--- config.mk ---
export PLATFORM = ihp-sg13g2
export DESIGN_NAME = lfsr_gen
export DESIGN_NICKNAME = d
export VERILOG_FILES = /design/src/rtl/lfsr_pkg.sv /design/src/rtl/lfsr_next.sv /design/src/rtl/lfsr_gen.sv
export SDC_FILE = /design/constraint.sdc
export NUM_CORES = 1
export LEC_CHECK = 0
export BUFFER_PORTS_ARGS = -buffer_cell sg13g2_buf_1
export CORE_UTILIZATION = 30
export DETAILED_ROUTE_END_ITERATION = 16
export GPL_TIMING_DRIVEN = 0
export PLACE_DENSITY = 0.57
export SYNTH_ARGS = -nofsm -noshare
export SYNTH_HDL_FRONTEND = slang
export SYNTH_SLANG_ARGS = --single-unit
--- constraint.sdc ---
create_clock -name clk -period 2.35 [get_ports clk]
set_input_delay 0.1175 -clock clk [delete_from_list [all_inputs] [get_ports clk]]
set_output_delay 0.1175 -clock clk [all_outputs]
set_load 0.01 [all_outputs]
--- src/rtl/lfsr_pkg.sv ---
// lfsr_pkg: structure selectors, maximal tap masks and the default seed shared by the LFSR generator
package lfsr_pkg;
  localparam int MODE_FIB = 0;
  localparam int MODE_GAL = 1;
  localparam logic [3:0] TAPS_4 = 4'hC;
  localparam logic [7:0] TAPS_8 = 8'hB8;
  localparam logic [15:0] TAPS_16 = 16'hB400;
  localparam logic [31:0] TAPS_32 = 32'h80200003;
  localparam int DEF_SEED = 1;
endpackage

--- src/rtl/lfsr_next.sv ---
// lfsr_next: combinational LFSR step, state_i -> next_o (Fibonacci shifts left with XOR feedback into bit 0, Galois shifts right XORing TAPS when bit 0 is set)
module lfsr_next import lfsr_pkg::*; #(
  parameter int WIDTH = 8,
  parameter logic [WIDTH-1:0] TAPS = WIDTH'(TAPS_8),
  parameter int MODE = MODE_FIB
) (
  input  logic [WIDTH-1:0] state_i,
  output logic [WIDTH-1:0] next_o
);
  always_comb next_o = (MODE == MODE_GAL) ? ((state_i >> 1) ^ (state_i[0] ? TAPS : '0))
                                          : {state_i[WIDTH-2:0], ^(state_i & TAPS)};
endmodule

--- src/rtl/lfsr_gen.sv ---
// lfsr_gen: LFSR word source with seed load, zero-seed lockup guard, valid/ready output and period measurement; ports clk, rst, en, load, seed_in, rnd_ready in; rnd_valid, rnd_out, wrap, lockup, period_out, period_vld out
module lfsr_gen import lfsr_pkg::*; #(
  parameter int WIDTH = 8,
  parameter logic [WIDTH-1:0] TAPS = WIDTH'(TAPS_8),
  parameter int MODE = MODE_FIB,
  parameter logic [WIDTH-1:0] SEED = WIDTH'(DEF_SEED)
) (
  input  logic             clk,
  input  logic             rst,
  input  logic             en,
  input  logic             load,
  input  logic [WIDTH-1:0] seed_in,
  input  logic             rnd_ready,
  output logic             rnd_valid,
  output logic [WIDTH-1:0] rnd_out,
  output logic             wrap,
  output logic             lockup,
  output logic [WIDTH-1:0] period_out,
  output logic             period_vld
);
  if (WIDTH < 3 || WIDTH > 32) begin : g_bad_width
    $error("lfsr_gen: WIDTH must be within 3..32");
  end
  if (!TAPS[WIDTH-1]) begin : g_bad_taps
    $error("lfsr_gen: TAPS must have bit WIDTH-1 set");
  end
  logic [WIDTH-1:0] state_q, state_d, start_q, start_d, step_q, step_d, period_q, period_d, nxt, seed_eff;
  logic valid_q, valid_d, wrap_q, wrap_d, lockup_q, lockup_d, pvld_q, pvld_d;
  logic accept, hit, zero_seed;
  lfsr_next #(.WIDTH(WIDTH), .TAPS(TAPS), .MODE(MODE)) u_next (
    .state_i(state_q),
    .next_o (nxt)
  );
  assign accept = en & valid_q & rnd_ready;
  assign hit = accept & (nxt == start_q);
  assign zero_seed = seed_in == '0;
  assign seed_eff = zero_seed ? SEED : seed_in;
  // load pre-empts any accept in the same cycle, so every term tests load first
  always_comb begin
    state_d = load ? seed_eff : accept ? nxt : state_q;
    start_d = load ? seed_eff : start_q;
    step_d = (load | hit) ? '0 : accept ? step_q + 1'b1 : step_q;
    period_d = (!load && hit) ? step_q + 1'b1 : period_q;
    pvld_d = load ? 1'b0 : hit ? 1'b1 : pvld_q;
    valid_d = !load && en;
    wrap_d = !load && hit;
    lockup_d = load && zero_seed;
  end
  always_ff @(posedge clk) begin
    if (rst) begin
      state_q <= SEED;
      start_q <= SEED;
      step_q <= '0;
      period_q <= '0;
      pvld_q <= 1'b0;
      valid_q <= 1'b0;
      wrap_q <= 1'b0;
      lockup_q <= 1'b0;
    end else begin
      state_q <= state_d;
      start_q <= start_d;
      step_q <= step_d;
      period_q <= period_d;
      pvld_q <= pvld_d;
      valid_q <= valid_d;
      wrap_q <= wrap_d;
      lockup_q <= lockup_d;
    end
  end
  assign rnd_out = state_q;
  assign rnd_valid = valid_q;
  assign wrap = wrap_q;
  assign lockup = lockup_q;
  assign period_out = period_q;
  assign period_vld = pvld_q;
endmodule

Word-level counts from Yosys, hierarchy flattened
Index checks and enable logic that the tools add are counted.
{"block": "totals", "ff_bits": 36, "wordCells": 26}
{"block": "classes", "addsub": 1, "eq_ne": 1, "mux": 3, "bitwise_logic": 4, "reduce_logical": 9}
{"op": "8-bit two-way mux", "count": 3}
{"op": "8-bit by 1-bit adder with 8-bit output (second input constant)", "count": 1}
{"op": "8-bit equality test", "count": 1}
{"op": "8-bit logical NOT", "count": 1}
{"op": "8-bit parity", "count": 1}
{"op": "2-bit OR reduction", "count": 2}
{"op": "1-bit bitwise AND", "count": 3}
{"op": "1-bit logical AND", "count": 3}
{"op": "2-bit nonzero test", "count": 1}
{"op": "1-bit logical NOT", "count": 1}
{"op": "1-bit bitwise OR", "count": 1}

Depth between registers and ports, before layout
Gate-level depths: netlist (run 1).
{"block": "logic_depth", "word_depth": 5, "mapped_depth": 6, "mapped_depth_nobuf": 5}

Hierarchy
Synthesis (run 1) repeated with hierarchy kept, for this count alone.
{"block": "unflattened", "hier_cells": 205, "area_unflattened_um2": 3576.2}
{"module": "lfsr_gen", "instances": 1, "cells_per_inst": 195, "area_per_inst_um2": 3481.8}
{"module": "lfsr_next", "instances": 1, "cells_per_inst": 10, "area_per_inst_um2": 94.3}

Least setup slack after synthesis (run 1)
OpenSTA, ideal clock, no wires.
{"block": "synth_timing", "path_kind": "reg2reg", "start": "reg state_q[4], in the netlist rnd_out[4]", "end": "reg period_q[3], in the netlist period_out[3]", "t_arrival_ns": 1.093, "t_required_ns": 2.228, "path_slack_ns": 1.135, "stages_incl_launch_ff": 6, "path_buffers": 0, "path_cell_list": "dfrbpq_1 xnor2_1 xnor2_1 xnor2_1 nor3_2 mux2_1"}
{"block": "synth_between", "elab_chain_len": 4}
{"element": "from (decl)", "line_no": "lfsr_gen.sv:27", "rtl": "logic [WIDTH-1:0] state_q, state_d, start_q, start_d, step_q, step_d, period_q, period_d, nxt, seed_eff;"}
{"element": "from (signal assigned)", "line_no": "lfsr_gen.sv:60", "rtl": "state_q <= state_d;"}
{"element": "8-bit parity", "line_no": "lfsr_next.sv:11", "rtl": ": {state_i[WIDTH-2:0], ^(state_i & TAPS)};"}
{"element": "8-bit equality test *", "line_no": "lfsr_gen.sv:35", "rtl": "assign hit = accept & (nxt == start_q);"}
{"element": "1-bit bitwise AND *", "line_no": "lfsr_gen.sv:35"}
{"element": "1-bit logical AND *", "line_no": "lfsr_gen.sv:43", "rtl": "period_d = (!load && hit) ? step_q + 1'b1 : period_q;"}
{"element": "to (signal assigned)", "line_no": "lfsr_gen.sv:63", "rtl": "period_q <= period_d;"}
{"element": "to (decl)", "line_no": "lfsr_gen.sv:27"}
Every way passes the cells marked *; elsewhere a longest branch is shown, timed or not.
A chain may end at the register's enable or synchronous reset.

Worst setup path after layout (run 1)
{"block": "layout_timing", "start": "reg state_q[4], in the netlist rnd_out[4]", "end": "reg period_q[6], in the netlist period_out[6]"}
The elaborated chain is that of the path after synthesis.

==> results of run 1 <==
[area by class of cell]
type                            instances  share of cell area
Buffer                                 10             0.01802
Clock buffer                            9             0.03243
Clock inverter                          4            0.005405
Inverter                                6            0.008108
Multi-Input combinational cell        141              0.3685
Sequential cell                        36              0.4378
Tie cell                               36             0.06486
Timing Repair Buffer                   36             0.06486
[per-layer routing]
| metal | part of all wire | wire (um) | GRT usage |
|---|---|---|---|
| Metal3 | 0.45 | 2587 | 0.06874 |
| Metal4 | 0.0045 | 26 | 0 |
| Metal5 | 0 | 0 | 0 |
| Metal2 | 0.54 | 3118 | 0.1038 |
[sequential cells by signal, summed over array words and instances, names as in the netlist]
register,cells
wrap,1
period_out,8
start_q,8
step_q,8
period_vld,1
rnd_out,8
lockup,1
rnd_valid,1
[logic make-up after synthesis]
| family | share of synthesized area |
|---|---|
| other | 0.002160 |
| buffers and inverters | 0.03132 |
| XOR/XNOR | 0.1123 |
| AND/OR/NAND/NOR | 0.1928 |
| multiplexers | 0.08099 |
| AO/OA/AOI/OAI | 0.05560 |
| flip-flops | 0.5248 |
[synthesized netlist by cell type]
library cell	number	area share
dfrbpq_1	36	0.52
nor2_1	28	0.060
nand2_1	26	0.056
mux2_1	15	0.081
a21oi_1	14	0.038
xnor2_1	14	0.060
xor2_1	12	0.052
buf_1	10	0.022
nor2b_1	8	0.022
inv_1	6	0.0097
nand3_1	4	0.011
nor3_1	4	0.011
o21ai_1	4	0.011
nor4_1	3	0.0097
and2_1	2	0.0054
nand4_1	2	0.0065
a21o_1	1	0.0038
a22oi_1	1	0.0032
and3_1	1	0.0038
nand2b_1	1	0.0027
nor3_2	1	0.0049
tiehi	1	0.0022
[through the flow]
step	instance area [sq um]	power, mW
global placement	3832	0.9352
finish	4028	1.214
floorplan	3614	0.9108
CTS	4028	1.226
global route	4028	1.262
detailed placement	3876	0.9378
[final timing paths]
kind	from	endpoint	slack, ns
max	rnd_out[4]	period_out[6]	0.90
min	en	rnd_valid	0.07
max reg2reg	rnd_out[4]	period_out[6]	0.90
min reg2reg	start_q[0]	start_q[0]	0.30
[power by group through the flow]
stage	Clock, mW	Combinational [mW]	Sequential (mW)
after global routing	0.322	0.0866	0.853
final	0.286	0.0762	0.852
after detailed placement	0	0.0756	0.862
after CTS	0.298	0.0759	0.852
after global placement	0	0.0731	0.862
after floorplan	0	0.0494	0.861
[worst max-delay path, cell delays in order, from the launching register on]
cell	delay (ns)
dfrbpq_1	0.24
xnor2_1	0.13
xnor2_1	0.17
xnor2_1	0.19
nor3_2	0.36
mux2_1	0.24
==> flow_metrics.tcl, run 1 <==
set metrics [dict create \
    pre_cts_ws_ns 0.9045 \
    grt_pass1_vias 1440 \
    tritoncts "built" \
    grt_first_pass_wirelength_um 8920 \
    antenna_found_initial 0 \
    routed_wirelength_um 5732 \
    via_per_inst 5.007 \
    multi_input_area_sq_um 1484 \
    drv_fanout 0 \
    dieArea_sq_um 19830 \
    finalSetupViolCount 0 \
    ys_seq_area_frac 0.5248 \
    worstMarginPinSlew_ns 0.3913 \
    fmax_mhz 687.6 \
    min_path_type "input port to register" \
    fin_crit_ns 1.454 \
    ioPinCount 33 \
    numCtsBuffers 9 \
    netlist_area_sq_um 3360 \
    slew_viol_final 0 \
    start_kind "register" \
    internal_power_mw 1.017 \
    clk_latency_ns 0.22 \
    vdd_drop_max_mv 1.764 \
    pwr-share-seq 0.702 \
    die_w_um 140.8 \
    portBuffers 30 \
    dpl.cell_count 265 \
    areaGrowthSynthToFinish_pct 19.87 \
    place_congestion 0.4892 \
    die_y_um 140.8 \
    final_common_cell "buf_1" \
    fin_tns_setup_ns 0 \
    layout.nets 289 \
    htree_levels 3 \
    p_clk_frac 0.235 \
    hpwl_um 4537 \
    critical_path_arrival_ns 1.56 \
    clk_pin_slew_ns 0.04 \
    final_util 0.3754 \
    status "finished clean" \
    grt_usage 0.04215 \
    ys_ff_latch 36 \
    cts_setup_buffers 0 \
    holdBufCountCts 0 \
    cts_resized 0 \
    final_cell_mix "buf_1 (46), dfrbpq_1 (36), tiehi (36)" \
    regArea_sq_um 1764 \
    ys.warnings.count 1 \
    power_switching_mw 0.1966 \
    hold_viol 0 \
    drt_first_iter_violations 36 \
    p_comb_frac 0.063 \
    finalClockSkew_ns 0.003906 \
    leakagePower_nw 422.8 \
    power_density_nw_per_um2 301.4 \
    syn_area_per_cell_sq_um 17.32 \
    root_buffer "buf_4" \
    worstSetupPathType "register to register" \
    end_kind "register" \
    drive_above_1_share 0.03597 \
    yosys.cell_types.count 22 \
    fin_cells 278 \
    well_tap_count 0 \
    whs_path_depth 2 \
    clock-sinks 36 \
    period_share 0.6189 \
    p_sw_frac 0.1619 \
    clockBufferDepth 2 \
    cp.required_ns 2.46 \
    antenna_cells 0 \
    start_util 0.3132 \
    max_cap_violations 0 \
    setup_ws_ns 0.8956 \
    ant_nets 0 \
    critPathMaxFanout 8 \
    wl_per_cell_um 20.62 \
    slew_headroom 0.8439 \
    synthCells 194 \
    whs_ns 0.07200 \
    route.detailed.drc 0 \
    rsz0062_at_grt "false" \
    nFillCells 720 \
    core_sq_um 10730 \
    row_count 27 \
    gr-total-overflow 0 \
    vias 1392 \
    r2r_cells 5 \
    dr.pass1.iters 4 \
    grt_max_degree 9 \
]
Note: power is estimated with default switching activity, not from simulation.
==> inputs of run 2 (changes only) <==
--- a/config.mk
+++ b/config.mk
@@ -5,11 +5,12 @@
 export SDC_FILE = /design/constraint.sdc
 export NUM_CORES = 1
 export LEC_CHECK = 0
+export ABC_AREA = 1
 export BUFFER_PORTS_ARGS = -buffer_cell sg13g2_buf_1
 export CORE_UTILIZATION = 30
 export DETAILED_ROUTE_END_ITERATION = 16
 export GPL_TIMING_DRIVEN = 0
-export PLACE_DENSITY = 0.57
+export PLACE_DENSITY = 0.59
 export SYNTH_ARGS = -nofsm -noshare
 export SYNTH_HDL_FRONTEND = slang
 export SYNTH_SLANG_ARGS = --single-unit
==> constraint.sdc (replaced) <==
create_clock -name clk -period 1.2 [get_ports clk]
set_input_delay 0.06 -clock clk [delete_from_list [all_inputs] [get_ports clk]]
set_output_delay 0.06 -clock clk [all_outputs]
set_load 0.01 [all_outputs]
==> flow_metrics.tcl, run 2 <==
set metrics [dict create \
    crit_path_end "period_out[7]" \
    layout.nets 333 \
    finalClockSkew_ns 0.004170 \
    rsz0062_at_grt "true" \
    critPathMaxFanout 4 \
    metal3_length_um 2634 \
    synth_area_leader_cell "dfrbpq_1" \
    ys.warnings.count 1 \
    slew_viol_final 0 \
    portBuffers 31 \
    max_cap_violations 0 \
    metal4_usage 0 \
    finalSetupViolCount 0 \
    ys_seq_area_frac 0.5272 \
    antenna_cells 0 \
    antenna_found_initial 0 \
    via_per_inst 5.056 \
    areaGrowthSynthToFinish_pct 27.11 \
    status "finished clean" \
    well_tap_count 0 \
    die_y_um 140.6 \
    syn_area_per_cell_sq_um 15.28 \
    final_common_cell "buf_1" \
    use_metal3 0.06968 \
    wl_metal2_um 3704 \
    gr-usage-metal2 0.1323 \
    grt_usage 0.04860 \
    slew_headroom 0.9217 \
    hold_viol 0 \
    netlist_top_cells_count "nor2_1 (42), dfrbpq_1 (36), nand2_1 (33), inv_1 (20), a21oi_1 (15)" \
    place_congestion 0.4641 \
    synthCells 219 \
    rrSetupSlack_ns 0.07 \
    hpwl_um 5014 \
    grt_pass1_vias 1690 \
    gr-total-overflow 0 \
    synth_area_leaders "dfrbpq_1 (53%), nor2_1 (9.1%), nand2_1 (7.2%)" \
    vias 1628 \
    row_count 27 \
    drive_above_1_share 0.09938 \
    clk_pin_slew_ns 0.04 \
    route.detailed.drc 0 \
    die_w_um 140.6 \
    vdd_drop_max_mv 5.131 \
    dieArea_sq_um 19770 \
    fin_tns_setup_ns 0 \
    wl_per_cell_um 19.92 \
    crit_start "rnd_out[3]" \
    ioPinCount 33 \
    numCtsBuffers 9 \
    clockBufferDepth 2 \
    drv_fanout 0 \
    power_density_nw_per_um2 571.2 \
    worstSetupPathType "register to register" \
    final_cell_mix "buf_1 (52), nor2_1 (41), tiehi (36)" \
    fmax_mhz 881.8 \
    dr.pass1.iters 4 \
    ys_ff_latch 36 \
    routed_wirelength_um 6414 \
    htree_levels 3 \
    start_util 0.3119 \
    synth_most_common_cell "nor2_1" \
    yosysTopAreaCellShare 0.5272 \
    yosys.cell_types.count 21 \
    start_kind "register" \
    netlist_area_sq_um 3346 \
    grt_max_degree 9 \
    critical_path_arrival_ns 1.24 \
    grt_first_pass_wirelength_um 10380 \
    root_buffer "buf_4" \
    setup_ws_ns 0.06592 \
    r2r-end "period_out[7]" \
    wl_metal4_um 75 \
    min_path_type "input port to register" \
    clock-sinks 36 \
    r2r-start "rnd_out[3]" \
    tritoncts "built" \
    fin_crit_ns 1.134 \
    worstMarginPinSlew_ns 0.1962 \
    end_kind "register" \
    r2r_cells 10 \
    synth_ff_type "dfrbpq_1" \
    busiest_layer "Metal2" \
    ant_nets 0 \
    leakagePower_nw 413.7 \
    clk_latency_ns 0.23 \
    pre_cts_ws_ns -0.2200 \
    cp.required_ns 1.31 \
    core_sq_um 10730 \
    drt_first_iter_violations 78 \
    period_share 0.9451 \
]
run 2: repair_timing:
action,in CTS,in global routing
endpoints found under the setup margin,22,21
hold buffers,1,0
pin swaps,3,9
hold endpoints to repair,1,0
setup buffers,6,10
gates resized for setup,7,8
run 2: cell families (layout without fill, tap and decap cells):
kind of cell / count (synthesis) / in the layout / synth area share
buf+inv: 26 / 94 / 0.04556
simple gates: 106 / 106 / 0.2565
xor+xnor: 17 / 17 / 0.07376
other cells: 1 / 36 / 0.002169
flops: 36 / 36 / 0.5272
compound gates: 33 / 33 / 0.09482
run 2: where the power goes:
group | internal [mW] | switching, mW | total, mW
Clock | 0.284 | 0.279 | 0.564
Sequential | 1.66 | 0.0205 | 1.68
Combinational | 0.0743 | 0.115 | 0.189
Total | 2.01 | 0.415 | 2.43
run 2: cell type report:
class / count / area [sq um]
inverter: 20 / 108.9
multi-input combinational: 156 / 1444
fill: 715 / 6476
buffer: 6 / 43.55
clock buffer: 9 / 130.6
timing repair buffer: 55 / 471.7
clock inverter: 4 / 21.77
sequential: 36 / 1771
tie: 36 / 261.3
run 2: how the worst min path moves through the flow:
stage | start | end | slack, ns | cells past startpoint
floorplan | en | rnd_valid | 0.15 | 1
global placement | en | rnd_valid | 0.22 | 2
detailed placement | en | rnd_valid | 0.23 | 2
CTS | seed_in[5] | start_q[5] | 0.03 | 3
global route | seed_in[5] | start_q[5] | 0.04 | 3
finish | seed_in[5] | start_q[5] | 0.04 | 3
run 2: worst max-delay path: stages, from the launching register on:
cell and delay (ns):
dfrbpq_2 0.21, buf_2 0.10, xor2_1 0.10, nor2_1 0.07, nand2_1 0.07, nor2_2 0.09, buf_2 0.10, nand3_1 0.10
nand2_1 0.05, nand2_1 0.05, nor2b_1 0.06
run 2: metal layers:
layer   vias to the layer above  part of all wire
Metal1                      909                 -
Metal5                        -                 0
Metal4                        0             0.012
Metal2                      699              0.58
Metal3                       20              0.41
run 2: metrics by stage:
step / std cells / utilization / power [mW] / hold WS (ns) / instance area [sq um]
after floorplan: 254 / - / 1.795 / 0.1501 / 3600
after global placement: 285 / 0.3565 / 1.846 / 0.2204 / 3825
after detailed placement: 292 / 0.3612 / 1.856 / 0.2317 / 3876
after CTS: 312 / 0.3851 / 2.434 / 0.03331 / 4131
after global routing: 322 / 0.3964 / 2.527 / 0.04190 / 4253
final: 322 / 0.3964 / 2.429 / 0.04415 / 4253
==> inputs of run 3 (changes only) <==
--- a/config.mk
+++ b/config.mk
@@ -11,6 +11,7 @@
 export DETAILED_ROUTE_END_ITERATION = 16
 export GPL_TIMING_DRIVEN = 0
 export PLACE_DENSITY = 0.59
+export REMOVE_ABC_BUFFERS = 1
 export SYNTH_ARGS = -nofsm -noshare
 export SYNTH_HDL_FRONTEND = slang
 export SYNTH_SLANG_ARGS = --single-unit
==> flow_metrics.tcl, run 3 (same netlist as run 2, synthesis figures left out) <==
set metrics [dict create \
    status "finished clean" \
    vias 1715 \
    ioPinCount 33 \
    r2r_cells 12 \
    grt_max_degree 9 \
    internal_power_mw 2.034 \
    well_tap_count 0 \
    grt_usage 0.04922 \
    numCtsBuffers 9 \
    finalSetupViolCount 0 \
    rsz0062_at_grt "true" \
    die_y_um 140.6 \
    antenna_found_initial 0 \
    wl_metal2_um 3870 \
    finish.instance_area_sq_um 4375 \
    row_count 27 \
    root_buffer "buf_4" \
    vdd_drop_max_mv 4.884 \
    whs_path_depth 3 \
    p_comb_frac 0.090 \
    pre_cts_ws_ns -0.1943 \
    areaGrowthSynthToFinish_pct 30.75 \
    fin_crit_ns 1.174 \
    critical_path_arrival_ns 1.29 \
    layout.nets 342 \
    leakagePower_nw 410.5 \
    htree_levels 3 \
    final_cell_mix "buf_1 (60), tiehi (36), nor2_1 (33)" \
    hpwl_um 4983 \
    via_per_inst 5.181 \
    finalClockSkew_ns 0.003405 \
    nFillCells 701 \
    fin_cells 331 \
    routed_wirelength_um 6795 \
    drv_fanout 0 \
    worstSetupPathType "register to register" \
    pwr-share-seq 0.678 \
    route.detailed.drc 0 \
    core_sq_um 10730 \
    start_kind "register" \
    critPathMaxFanout 8 \
    portBuffers 32 \
    fmax_mhz 851.8 \
    drive_above_1_share 0.1390 \
    drt_first_iter_violations 64 \
    final_common_cell "buf_1" \
    total_power_mw 2.472 \
    tritoncts "built" \
    slew_viol_final 0 \
    worstMarginPinSlew_ns 0.2048 \
    grt_pass1_vias 1718 \
    p_sw_frac 0.1770 \
    hold_viol 0 \
    power_density_nw_per_um2 565.0 \
    die_w_um 140.6 \
    grt_first_pass_wirelength_um 10570 \
    dpl.cell_count 291 \
    p_clk_frac 0.231 \
    clk_latency_ns 0.23 \
    place_congestion 0.4890 \
    wl_metal4_um 208 \
    period_share 0.9784 \
    whs_ns 0.03979 \
    slew_headroom 0.9183 \
    ant_nets 0 \
    end_kind "register" \
    gr-total-overflow 0 \
    dieArea_sq_um 19770 \
    fin_tns_setup_ns 0 \
    clk_pin_slew_ns 0.04 \
    metal3_length_um 2716 \
    power_switching_mw 0.4376 \
    setup_ws_ns 0.02595 \
    placed_area_sq_um 3868 \
    antenna_cells 0 \
    min_path_type "input port to register" \
    wl_per_cell_um 20.53 \
    max_cap_violations 0 \
    start_util 0.3119 \
    clock-sinks 36 \
    final_util 0.4077 \
    cp.required_ns 1.32 \
    clockBufferDepth 2 \
    dr.pass1.iters 4 \
]
-- run 3: cell count changes in the layout (fill, tap and decap cells not counted), sizes merged --
cell / delta
buf: +9
-- run 3: layout make-up --
type / instances / area, sq um / share of cell area
flip-flops and latches: 36 / 1774 / 0.4056
multi-input cells: 156 / 1486 / 0.3397
repair buffers: 70 / 591.5 / 0.1352
tie cells: 36 / 261.3 / 0.05973
clock buffers: 9 / 130.6 / 0.02986
inverters: 20 / 108.9 / 0.02489
clock inverters: 4 / 21.77 / 0.004977
-- run 3: critical path, stage by stage, from the launching register on --
cell and delay, ns:
dfrbpq_2 0.21, buf_1 0.09, xnor2_1 0.09, nand2_2 0.07, nand2_2 0.04, nand2_2 0.05, nand2_2 0.05, buf_8 0.08
nand2_2 0.07, nor2_2 0.08, buf_8 0.11, nand2_1 0.05, nor2b_1 0.07
-- run 3: layer usage --
metal	GRT usage	part of all wire	vias to the layer above
Metal5	0	0	-
Metal4	0	0.031	0
Metal3	0.07076	0.40	40
Metal2	0.1338	0.57	746
Metal1	-	-	929
-- run 3: final timing paths --
kind	start	end	slack, ns
setup / recovery	rnd_out[5]	period_out[7]	0.03
setup reg to reg	rnd_out[5]	period_out[7]	0.03
hold reg to reg	period_out[4]	period_out[4]	0.30
hold / removal	seed_in[2]	start_q[2]	0.04
-- run 3: power groups by stage --
stage	combinational [mW]	clock, mW	sequential (mW)
2_1_floorplan	0.0959	0	1.69
3_3_place_gp	0.151	0	1.69
3_5_place_dp	0.162	0	1.69
4_1_cts	0.173	0.587	1.68
5_1_grt	0.249	0.635	1.68
6_report	0.223	0.572	1.68
-- run 3: timing repair --
action | 4_1_cts | 5_1_grt
hold buffers | 1 | 0
cloned | 0 | 0
pin swaps | 2 | 29
setup buffers | 10 | 16
setup endpoints to repair | 23 | 24
resized for setup | 8 | 24
endpoints found under the hold margin | 1 | 0
